## src/rtl/alu_uart_interface.sv

```systemverilog
// alu_uart_interface: frame sequencer between a UART RX/TX pair and a
// combinational ALU. Collects operand A, operand B and opcode bytes, drives
// them to the ALU and hands the captured result to the UART transmitter.
//
// Handshakes: i_rx_done and i_tx_done are single-cycle pulses. A byte is
// consumed only on a cycle where i_rx_done=1. o_tx_start is a single-cycle
// request, and the transmitter answers it with i_tx_done. o_op_error and
// o_overrun are single-cycle event flags.
module alu_uart_interface #(
   parameter int NB_DATA        = 8,
   parameter int NB_OP          = 6,
   parameter int TIMEOUT_CYCLES = 1000000
) (
   input  logic               i_clk,
   input  logic               i_reset,
   input  logic [NB_DATA-1:0] i_rx_data,
   input  logic               i_rx_done,
   output logic [NB_DATA-1:0] o_data_a,
   output logic [NB_DATA-1:0] o_data_b,
   output logic [NB_OP-1:0]   o_op,
   input  logic [NB_DATA-1:0] i_alu_result,
   output logic [NB_DATA-1:0] o_tx_data,
   output logic               o_tx_start,
   input  logic               i_tx_done,
   output logic               o_op_error,
   output logic               o_overrun
);

   localparam int NB_CNT = $clog2(TIMEOUT_CYCLES) + 1;
   localparam logic [NB_CNT-1:0] CNT_LAST = NB_CNT'(TIMEOUT_CYCLES - 1);

   localparam logic [NB_OP-1:0] OP_ADD = NB_OP'(8'h20);
   localparam logic [NB_OP-1:0] OP_SUB = NB_OP'(8'h22);
   localparam logic [NB_OP-1:0] OP_AND = NB_OP'(8'h24);
   localparam logic [NB_OP-1:0] OP_OR  = NB_OP'(8'h25);
   localparam logic [NB_OP-1:0] OP_XOR = NB_OP'(8'h26);
   localparam logic [NB_OP-1:0] OP_SRA = NB_OP'(8'h03);
   localparam logic [NB_OP-1:0] OP_SRL = NB_OP'(8'h02);
   localparam logic [NB_OP-1:0] OP_NOR = NB_OP'(8'h27);

   typedef enum logic [2:0] {
      IDLE    = 3'd0,
      WAIT_B  = 3'd1,
      WAIT_OP = 3'd2,
      EXEC    = 3'd3,
      WAIT_TX = 3'd4
   } state_t;

   state_t              r_state;
   logic [NB_CNT-1:0]   r_cnt;
   logic [NB_DATA-1:0]  r_data_a;
   logic [NB_DATA-1:0]  r_data_b;
   logic [NB_OP-1:0]    r_op;
   logic [NB_DATA-1:0]  r_tx_data;
   logic                r_tx_start;
   logic                r_op_error;
   logic                r_overrun;

   logic [NB_OP-1:0]    w_op_bits;
   logic                w_op_valid;
   logic                w_timeout;

   // Opcode byte is accepted only if its upper bits are clear and the low
   // bits name one of the supported ALU operations.
   always_comb begin
      w_op_bits  = i_rx_data[NB_OP-1:0];
      w_op_valid = (i_rx_data[NB_DATA-1:NB_OP] == '0) &&
                   (w_op_bits inside {OP_ADD, OP_SUB, OP_AND, OP_OR,
                                      OP_XOR, OP_SRA, OP_SRL, OP_NOR});
      w_timeout  = (r_cnt == CNT_LAST);
   end

   // Frame sequencer; a received byte always takes priority over watchdog expiry.
   always_ff @(posedge i_clk or posedge i_reset) begin
      if (i_reset) begin
         r_state    <= IDLE;
         r_cnt      <= '0;
         r_data_a   <= '0;
         r_data_b   <= '0;
         r_op       <= '0;
         r_tx_data  <= '0;
         r_tx_start <= 1'b0;
         r_op_error <= 1'b0;
         r_overrun  <= 1'b0;
      end else begin
         r_tx_start <= 1'b0;
         r_op_error <= 1'b0;
         r_overrun  <= 1'b0;
         case (r_state)
            IDLE: begin
               r_cnt <= '0;
               if (i_rx_done) begin
                  r_data_a <= i_rx_data;
                  r_state  <= WAIT_B;
               end
            end
            WAIT_B: begin
               if (i_rx_done) begin
                  r_data_b <= i_rx_data;
                  r_cnt    <= '0;
                  r_state  <= WAIT_OP;
               end else if (w_timeout) begin
                  r_cnt    <= '0;
                  r_state  <= IDLE;
               end else begin
                  r_cnt    <= r_cnt + 1'b1;
               end
            end
            WAIT_OP: begin
               if (i_rx_done) begin
                  r_cnt <= '0;
                  if (w_op_valid) begin
                     r_op    <= w_op_bits;
                     r_state <= EXEC;
                  end else begin
                     r_op_error <= 1'b1;
                     r_state    <= IDLE;
                  end
               end else if (w_timeout) begin
                  r_cnt   <= '0;
                  r_state <= IDLE;
               end else begin
                  r_cnt   <= r_cnt + 1'b1;
               end
            end
            EXEC: begin
               r_tx_data  <= i_alu_result;
               r_tx_start <= 1'b1;
               r_state    <= WAIT_TX;
               if (i_rx_done) r_overrun <= 1'b1;
            end
            WAIT_TX: begin
               if (i_rx_done) r_overrun <= 1'b1;
               if (i_tx_done) r_state <= IDLE;
            end
            default: begin
               r_cnt   <= '0;
               r_state <= IDLE;
            end
         endcase
      end
   end

   assign o_data_a   = r_data_a;
   assign o_data_b   = r_data_b;
   assign o_op       = r_op;
   assign o_tx_data  = r_tx_data;
   assign o_tx_start = r_tx_start;
   assign o_op_error = r_op_error;
   assign o_overrun  = r_overrun;

endmodule
```

## config.mk

```make
export PLATFORM = asap7
export DESIGN_NAME = alu_uart_interface
export DESIGN_NICKNAME = d
export VERILOG_FILES = /design/src/rtl/alu_uart_interface.sv
export SDC_FILE = /design/constraint.sdc
export NUM_CORES = 1
export LEC_CHECK = 0
export BUFFER_PORTS_ARGS = -buffer_cell BUFx2_ASAP7_75t_R
export CORE_ASPECT_RATIO = 0.9
export CORE_UTILIZATION = 61
export CORNER = BC
export CTS_CLUSTER_DIAMETER = 8
export DETAILED_ROUTE_END_ITERATION = 16
export PLACE_DENSITY = 0.86
export SYNTH_ARGS = -nofsm -noshare
export SYNTH_HDL_FRONTEND = slang
export SYNTH_SLANG_ARGS = --single-unit
export TNS_END_PERCENT = 5
```

## constraint.sdc

```tcl
# times in ps, capacitances in fF
create_clock -name i_clk -period 350 [get_ports i_clk]
set_clock_uncertainty 20 [all_clocks]
set_input_delay 52.5 -clock i_clk [delete_from_list [all_inputs] [get_ports i_clk]]
set_output_delay 52.5 -clock i_clk [all_outputs]
set_load 0.5 [all_outputs]
```

==> impl_metrics.yaml, run 1 <==
global_routing:
  grtUsageTotal: 0.0852
  grtUsagem2: 0.210
  grt_use_m4: 0.0286
  grtUsagem3: 0.145
  grt_max_degree: 35
  top_usage_layer: "M2"
  grt_pass1_vias: 2546
  overflow: 0
  grt_pass1_wl_um: 1140
synth:
  yosysTopAreaCellShare: 0.520
  async_flop_share: 1.00
  synthTopCellsByCount: "DFFASRHQNx1, INVx1, NAND2x1, OA21x2, OR2x2"
  yosysSeqAreaShare: 0.520
  ys.flop_type: "DFFASRHQNx1"
  synth.most_common_cell: "DFFASRHQNx1"
  syn-cell-area_um2: 41.6
  yosys.area.top_type: "DFFASRHQNx1"
  synth_area_per_cell_um2: 0.148
  yosysUniqueCellTypes: 27
  ys_warn_count: 1
  ys_ff_latch: 57
  synth.area.top_cells: "DFFASRHQNx1, OA21x2, NAND2x1"
  synth_cells: 281
routing:
  drt-pass1-iter-count: 4
  viasPerCell: 6.09
  wl_um: 695
  drc: 0
  drt_iter0_markers: 72
  vias: 2742
  wl_per_cell_um: 1.54
  drtAntennaViolNets: 0
power_and_ir_drop:
  power.density_nw_per_um2: 16700
  vdd_drop_max_mv: 5.26
  leakage_uw: 0.0232
finish:
  fillers: 340
  fin_nets: 410
  synthToLayoutAreaGrowth_pct: 19.5
  final_util: 0.761
  drive_above_1_share: 0.368
  antenna_cells: 0
critical_path:
  start_kind: "flop"
  critPathRequiredTime_ps: 369
  worst-path-max-fanout: 17
  reg2reg_slack_ps: 79
  reg2reg_from: "r_state[2]"
  critPathKind: "flop to flop"
  crit_path_end_kind: "flop"
  arrival_ps: 291
  critical_path.startpoint: "r_state[2]"
clock_network:
  clk_latency_ps: 43
  clk_pin_slew_ps: 19
  clk_path_buf_depth: 2
  postCtsSetupRepairBufs: 0
  clock_sinks: 57
  h-tree-depth: 3
  clockRootBuffer: "BUFx2"
  numCtsBuffers: 9
  cts_tree: "built"
floorplan:
  core_area_um2: 65.3
  fp-row-count: 28
  initial_core_util: 0.637
  die_width_um: 10.7
  die-area_um2: 105
  die_h_um: 9.83
  io_pins: 53
timing:
  worstMarginPinSlew_ps: 151
  setup_tns_ps: 0
  post-route-period-util: 0.775
  grt_setup_unrepaired: "false"
  drv_slew: 0
  slew_headroom: 0.528
  fin_crit_ps: 271
  max_clock_freq_mhz: 3690
  setup_viol: 0
  hold_viol: 0
hold_path:
  min_from: "i_rx_data[6]"
  hold_class: "input port to flop"
flow_run:
  maxCapViolCount: 0
placed_design:
  place.gp.congestion: 0.530
  dp_hpwl_um: 521
  portBuffers: 52
outcome:
  outcome: "complete, no violations"
==> through the flow <==
stage | power, uW | std cells | hold slack (ps) | worst slack, ps | area (um^2)
after floorplan | 619 | 337 | 26.2 | 118 | 44.0
after global placement | 688 | 434 | 27.5 | 86.5 | 48.4
after detailed placement | 692 | 434 | 27.9 | 82.6 | 48.4
after CTS | 834 | 450 | 3.01 | 79.9 | 49.7
after global routing | 859 | 450 | 0.583 | 71.4 | 49.7
final | 829 | 450 | 4.22 | 78.9 | 49.7
==> power by group <==
part           leakage (uW)  internal, uW  switching [uW]
sequential          0.00640           298            48.1
clock              0.000761          64.6            79.9
combinational        0.0160           180             159
total                0.0232           543             286
==> worst max-delay path, cell delays in order (launching register included) <==
cell         delay [ps]
DFFASRHQNx1          60
INVx1                15
OR3x1                18
INVx2                18
OR5x1                78
OR2x2                32
OA211x2              25
==> state kept, by name (all words and copies together), names as in the netlist <==
| register | cells |
|---|---|
| o_op | 6 |
| o_data_a | 8 |
| o_tx_data | 8 |
| o_tx_start | 1 |
| r_state | 3 |
| o_data_b | 8 |
| o_op_error | 1 |
| o_overrun | 1 |
| r_cnt | 21 |
==> cell type report <==
cell class,count,area (um^2),area share
clock buffer,15,1.20,0.0241
inverter,47,2.07,0.0417
multi-input combinational,163,16.6,0.334
sequential,57,21.6,0.435
tap,56,1.63,0.0329
tie,57,2.49,0.0502
timing repair buffer,55,4.10,0.0825
==> cell families (layout without fill, tap and decap cells) <==
group / Yosys count / after routing / synth area share
XOR/XNOR: 4 / 4 / 0.0154
buffers and inverters: 60 / 117 / 0.0803
AND/OR/NAND/NOR: 97 / 97 / 0.214
AO/OA/AOI/OAI: 62 / 62 / 0.169
flip-flops: 57 / 57 / 0.520
other: 1 / 57 / 0.00105
==> worst paths after layout <==
| path | end | cells past startpoint |
|---|---|---|
| setup reg to reg | r_cnt[11] | 6 |
| max in group asynchronous | r_cnt[2] | 3 |
| hold reg to reg | o_data_b[2] | 2 |
| setup / recovery | r_cnt[11] | 6 |
| min in group asynchronous | o_tx_data[3] | 2 |
| hold / removal | o_data_a[6] | 2 |
==> cell usage in the layout (no fill, tap or decap), drive strengths merged <==
cell type | netlist | layout
AO31 | 3 | 3
BUF | 13 | 70
NAND2 | 32 | 32
NOR2 | 6 | 6
AND3 | 10 | 10
INV | 47 | 47
DFFASRHQN | 57 | 57
OR5 | 3 | 3
AOI21 | 2 | 2
OA21 | 30 | 30
AND2 | 6 | 6
OR4 | 6 | 6
AND5 | 1 | 1
OA211 | 10 | 10
XNOR2 | 2 | 2
TIEHI | 1 | 57
AO21 | 4 | 4
OAI21 | 13 | 13
OR3 | 15 | 15
AND4 | 1 | 1
OR2 | 17 | 17
XOR2 | 2 | 2
==> metal layers <==
layer / up-vias / wire, um / share of wire
M7: - / 0 / 0
M4: 34 / 85 / 0.12
M6: 0 / 0 / 0
M1: 1071 / - / -
M5: 0 / 28 / 0.040
M3: 173 / 314 / 0.45
M2: 1464 / 266 / 0.38
==> what timing repair did <==
item                       4_1_cts  5_1_grt
hold buffers                     1        0
hold endpoints to repair         1        0
gates resized for setup          0        0
setup endpoints to repair        0        0
Power figures use the tool's default switching activity.
==> inputs of run 2 (changes only) <==
ABC_AREA = 1   (was not set)
CORE_UTILIZATION = 58   (was 61)
PLACE_DENSITY = 0.82   (was 0.86)
clock period = 260 ps   (was 350 ps; I/O delays follow)
==> run 2 against run 1 <==
Worst setup slack got worse by 58 ps. Critical path depth increased by 1. First-iteration DRC count is 38% lower. Total power rose by 56%. Sequential power increased by 36%. Core utilization decreased by 1.8 points. Wire length is 17% higher. Global-route usage rose by 0.21 points. Fmax grew 13%. Clock power rose by 74%. Final area increased by 19%. Critical endpoint is now r_cnt[7]. Highest routed layer unchanged.
==> impl_metrics.yaml, run 2 <==
outcome:
  outcome: "complete, no violations"
finish:
  synthToLayoutAreaGrowth_pct: 23.8
  largest_reg_flops: 21
  antenna_cells: 0
  final_common_cell: "BUFx2"
  drive_above_1_share: 0.297
  fillers: 407
  final_util: 0.743
  final_cell_mix: "BUFx2, INVx1, NOR2x1, DFFASRHQNx1, TIEHIx1"
  top_register: "r_cnt"
  fin_nets: 504
critical_path:
  critPathKind: "flop to flop"
  arrival_ps: 250
  reg2reg_from: "r_state[0]"
  crit_path_end_kind: "flop"
  start_kind: "flop"
  rr_endpoint: "r_cnt[7]"
  worst-path-max-fanout: 13
  critPathRequiredTime_ps: 271
  reg2reg_slack_ps: 21
  reg2reg_depth: 7
placed_design:
  dp_hpwl_um: 600
  portBuffers: 52
  place.gp.congestion: 0.540
hold_path:
  hold_class: "input port to flop"
  min_from: "i_rx_data[6]"
  worstHoldPathCells: 4
  whs_endpoint: "o_data_a[6]"
floorplan:
  io_pins: 53
  core_area_um2: 79.5
  die_h_um: 10.6
  die_width_um: 11.6
  fp-row-count: 31
  die-area_um2: 123
  initial_core_util: 0.600
synth:
  synthTopCellsByCount: "INVx1, NOR2x1, DFFASRHQNx1, AO21x1, NAND2x1"
  yosys.area.top_type: "DFFASRHQNx1"
  synth_cells: 339
  ys_ff_latch: 57
  yosysSeqAreaShare: 0.453
  synth_area_per_cell_um2: 0.141
  synth.area.top_cells: "DFFASRHQNx1, NOR2x1, INVx1"
  synth.most_common_cell: "INVx1"
  async_flop_share: 1.00
  ys.flop_type: "DFFASRHQNx1"
  yosysUniqueCellTypes: 32
  syn-cell-area_um2: 47.7
  ys_warn_count: 1
  yosysTopAreaCellShare: 0.453
power_and_ir_drop:
  leakage_uw: 0.0262
  power.density_nw_per_um2: 21900
  power.total_uw: 1290
  vdd_drop_max_mv: 5.34
global_routing:
  grtUsagem3: 0.172
  top_usage_layer: "M2"
  grt_max_degree: 58
  grtUsageTotal: 0.0873
  grt_pass1_wl_um: 1370
  grt_pass1_vias: 3074
  grtUsagem2: 0.189
  overflow: 0
  grt_use_m4: 0.0337
clock_network:
  clock_sinks: 57
  clockRootBuffer: "BUFx2"
  postCtsSetupRepairBufs: 0
  cts_tree: "built"
  clk_path_buf_depth: 2
  h-tree-depth: 3
  cts_resized: 0
  numCtsBuffers: 9
  cts_hold_buf: 26
  clk_latency_ps: 45
  clk_pin_slew_ps: 24
routing:
  wl_per_cell_um: 1.48
  drt-pass1-iter-count: 3
  vias: 3210
  drtAntennaViolNets: 0
  viasPerCell: 5.84
  drc: 0
  wl_um: 812
  drt_iter0_markers: 45
flow_run:
  maxCapViolCount: 0
timing:
  slew_headroom: 0.534
  setup_viol: 0
  fin_crit_ps: 239
  worstMarginPinSlew_ps: 149
  max_clock_freq_mhz: 4180
  drv_slew: 0
  setup_tns_ps: 0
  grt_setup_unrepaired: "false"
  post-route-period-util: 0.919
  hold_viol: 0
[run 2: changes by cell type in the layout (fill, tap and decap cells not counted), sizes merged, moves of 4 or more]
cell / previous run / this run
NOR2: 6 / 72
INV: 47 / 75
OA21: 30 / 2
AO21: 4 / 31
BUF: 70 / 96
OR2: 17 / 2
OR3: 15 / 1
NOR3: 0 / 11
OA211: 10 / 0
AOI21: 2 / 10
NAND3: 0 / 7
OAI21: 13 / 8
OR4: 6 / 2
[run 2: power by group]
| part | total, uW | switching [uW] | internal, uW | leakage, uW |
|---|---|---|---|---|
| logic | 571 | 325 | 246 | 0.0188 |
| registers | 472 | 65.8 | 406 | 0.00622 |
| clock network | 250 | 128 | 122 | 0.00120 |
| total | 1290 | 519 | 774 | 0.0262 |
[run 2: layout make-up]
class / count / area (um^2) / share of cell area
inverters: 72 / 3.27 / 0.0553
tie cells: 57 / 2.49 / 0.0422
multi-input cells: 203 / 22.1 / 0.374
clock buffers: 12 / 1.30 / 0.0220
repair buffers: 84 / 6.24 / 0.106
well taps: 62 / 1.81 / 0.0306
clock inverters: 3 / 0.262 / 0.00444
flip-flops and latches: 57 / 21.6 / 0.366
[run 2: kinds of logic (layout without fill, tap and decap cells)]
group | after synthesis | after routing | share of synthesized area
simple gates | 141 | 141 | 0.322
buf+inv | 78 | 171 | 0.0831
flops | 57 | 57 | 0.453
compound gates | 54 | 54 | 0.115
xor+xnor | 8 | 8 | 0.0269
other cells | 1 | 57 | 0.000916
[run 2: how the worst max path moves through the flow]
stage                     startpoint   endpoint  slack [ps]
final                     r_state[0]   r_cnt[7]          21
after CTS                 r_state[0]   r_cnt[7]          25
after global routing      r_state[0]   r_cnt[7]          16
after floorplan           r_state[0]   r_cnt[7]          40
after detailed placement  r_state[1]   r_cnt[1]          29
after global placement      r_cnt[0]  r_cnt[13]          33
[run 2: critical path: stages (launching register included)]
cell and delay [ps]:
DFFASRHQNx1 61, NAND2x1 16, NOR2x1 18, NOR2x2 23
INVx2 25, NOR2x2 13, BUFx6f 21, AOI21x1 15
[run 2: per-layer routing]
| metal | part of all wire | wire length (um) |
|---|---|---|
| M2 | 0.37 | 301 |
| M7 | 0 | 0 |
| M6 | 0 | 0 |
| M4 | 0.10 | 82 |
| M5 | 0.041 | 33 |
| M3 | 0.49 | 395 |
[run 2: through the flow]
stage	hold WS [ps]	cells	area, um^2	setup slack (ps)
after floorplan	18.3	395	50.2	39.9
after global placement	20.8	507	55.5	32.7
after detailed placement	20.2	507	55.5	29.1
after CTS	0.305	548	58.9	24.5
after global routing	1.27	550	59.1	15.6
final	2.95	550	59.1	21.0
==> inputs of run 3 (changes only) <==
RECOVER_POWER = 100   (was not set)
==> run 3 against run 2 <==
Sequential share of layout area up 0.15 points. Hold slack barely moved. Global-route usage unchanged. Combinational power down 1%. Sequential cell count unchanged. Worst setup slack got worse by 1.6 ps. Final area shrank 0.42%. Total power decreased by 0.84%. Cell count did not move. Sequential power is essentially flat. Clock power about the same. Wire length stayed put. Critical endpoint is now r_cnt[13]. Largest cell class unchanged.
==> impl_metrics.yaml, run 3 (synthesis gave the netlist of run 2 again) <==
placed_design:
  dp.cells: 507
  place.gp.congestion: 0.540
  dp_hpwl_um: 600
  portBuffers: 52
  place_ws_ps: 29.1
global_routing:
  grt_max_degree: 58
  overflow: 0
  grt_pass1_vias: 3074
  grt_pass1_wl_um: 1370
  grtUsageTotal: 0.0873
hold_path:
  hold_class: "input port to flop"
routing:
  drc: 0
  drtAntennaViolNets: 0
  wl_per_cell_um: 1.48
  wl_um: 812
  drt-pass1-iter-count: 3
  viasPerCell: 5.85
  vias: 3218
  drt_iter0_markers: 44
floorplan:
  io_pins: 53
  fp-row-count: 31
  die-area_um2: 123
  die_h_um: 10.6
  die_width_um: 11.6
  initial_core_util: 0.600
  core_area_um2: 79.5
critical_path:
  start_kind: "flop"
  arrival_ps: 253
  worst-path-max-fanout: 5
  critPathRequiredTime_ps: 272
  crit_path_end_kind: "flop"
  critPathKind: "flop to flop"
clock_network:
  clk_path_buf_depth: 2
  h-tree-depth: 3
  clk_latency_ps: 45
  numCtsBuffers: 9
  cts_resized: 0
  clk_pin_slew_ps: 24
  clockRootBuffer: "BUFx2"
  cts_tree: "built"
  clock_sinks: 57
flow_run:
  maxCapViolCount: 0
finish:
  final_cell_mix: "BUFx2, INVx1, NOR2x1, DFFASRHQNx1, TIEHIx1"
  final_util: 0.740
  largest_reg_flops: 21
  final_common_cell: "BUFx2"
  top_register: "r_cnt"
  drive_above_1_share: 0.287
  synthToLayoutAreaGrowth_pct: 23.3
  fin_cells: 550
  fin_nets: 504
  antenna_cells: 0
timing:
  slew_headroom: 0.390
  fin_crit_ps: 241
  timing.final.ws_setup_ps: 19.3
  worstMarginPinSlew_ps: 195
  setup_viol: 0
  max_clock_freq_mhz: 4160
  hold_viol: 0
  grt_setup_unrepaired: "false"
  setup_tns_ps: 0
  drv_slew: 0
  post-route-period-util: 0.926
power_and_ir_drop:
  internal_power_uw: 771
  vdd_drop_max_mv: 5.31
  power.density_nw_per_um2: 21800
  switching_power_uw: 511
  p_comb_frac: 0.439
  netSwitchingFraction: 0.399
  clkPwrFrac: 0.195
  seqPwrFrac: 0.366
  power.total_uw: 1280
  leakage_uw: 0.0260
outcome:
  outcome: "complete, no violations"
-- run 3: cell type report --
| cell class | count | area (um^2) |
|---|---|---|
| Multi-Input combinational cell | 203 | 21.9 |
| Inverter | 72 | 3.25 |
| Sequential cell | 57 | 21.6 |
| Fill cell | 411 | 20.7 |
| Clock buffer | 12 | 1.30 |
| Tap cell | 62 | 1.81 |
| Tie cell | 57 | 2.49 |
| Clock inverter | 3 | 0.262 |
| Timing Repair Buffer | 84 | 6.20 |
-- run 3: layer usage --
| metal | track usage | wire length [um] | share of wire | up-vias |
|---|---|---|---|---|
| M6 | 0 | 0 | 0 | 0 |
| M7 | 0 | 0 | 0 | - |
| M5 | 0.0348 | 33 | 0.041 | 0 |
| M1 | - | - | - | 1258 |
| M4 | 0.0337 | 85 | 0.10 | 36 |
| M3 | 0.172 | 396 | 0.49 | 184 |
| M2 | 0.189 | 296 | 0.36 | 1740 |
-- run 3: metrics by stage --
stage | hold slack (ps) | cell area, um^2
final | 2.92 | 58.8
after global routing | 1.27 | 58.8
after CTS | 0.305 | 58.9
after detailed placement | 20.2 | 55.5
after global placement | 20.8 | 55.5
after floorplan | 18.3 | 50.2
-- run 3: power groups by stage --
| stage | Clock [uW] | Sequential [uW] | Combinational [uW] |
|---|---|---|---|
| floorplan | 0 | 474 | 446 |
| global route | 261 | 475 | 594 |
| CTS | 252 | 471 | 573 |
| finish | 250 | 469 | 563 |
| detailed placement | 0 | 480 | 562 |
| global placement | 0 | 478 | 556 |
-- run 3: worst paths after layout --
kind	start	end	slack, ps	depth (start not counted)
max in group asynchronous	i_reset	r_state[2]	151	3
max reg2reg	r_cnt[0]	r_cnt[13]	19	6
min reg2reg	o_op[3]	o_op[3]	22	1
min	i_rx_data[6]	o_data_a[6]	3	4
min in group asynchronous	i_reset	r_cnt[17]	24	3
max	r_cnt[0]	r_cnt[13]	19	6
-- run 3: critical path: stages (launching register included) --
cell	delay, ps
DFFASRHQNx1	53
NOR2x1	28
NAND2x1	23
NOR2x1	28
NAND3x1	35
XNOR2x2	32
NOR2x2	7
-- run 3: timing repair --
item,in CTS,in global routing
hold buffers,26,2
endpoints found under the hold margin,15,2
setup buffers,0,0
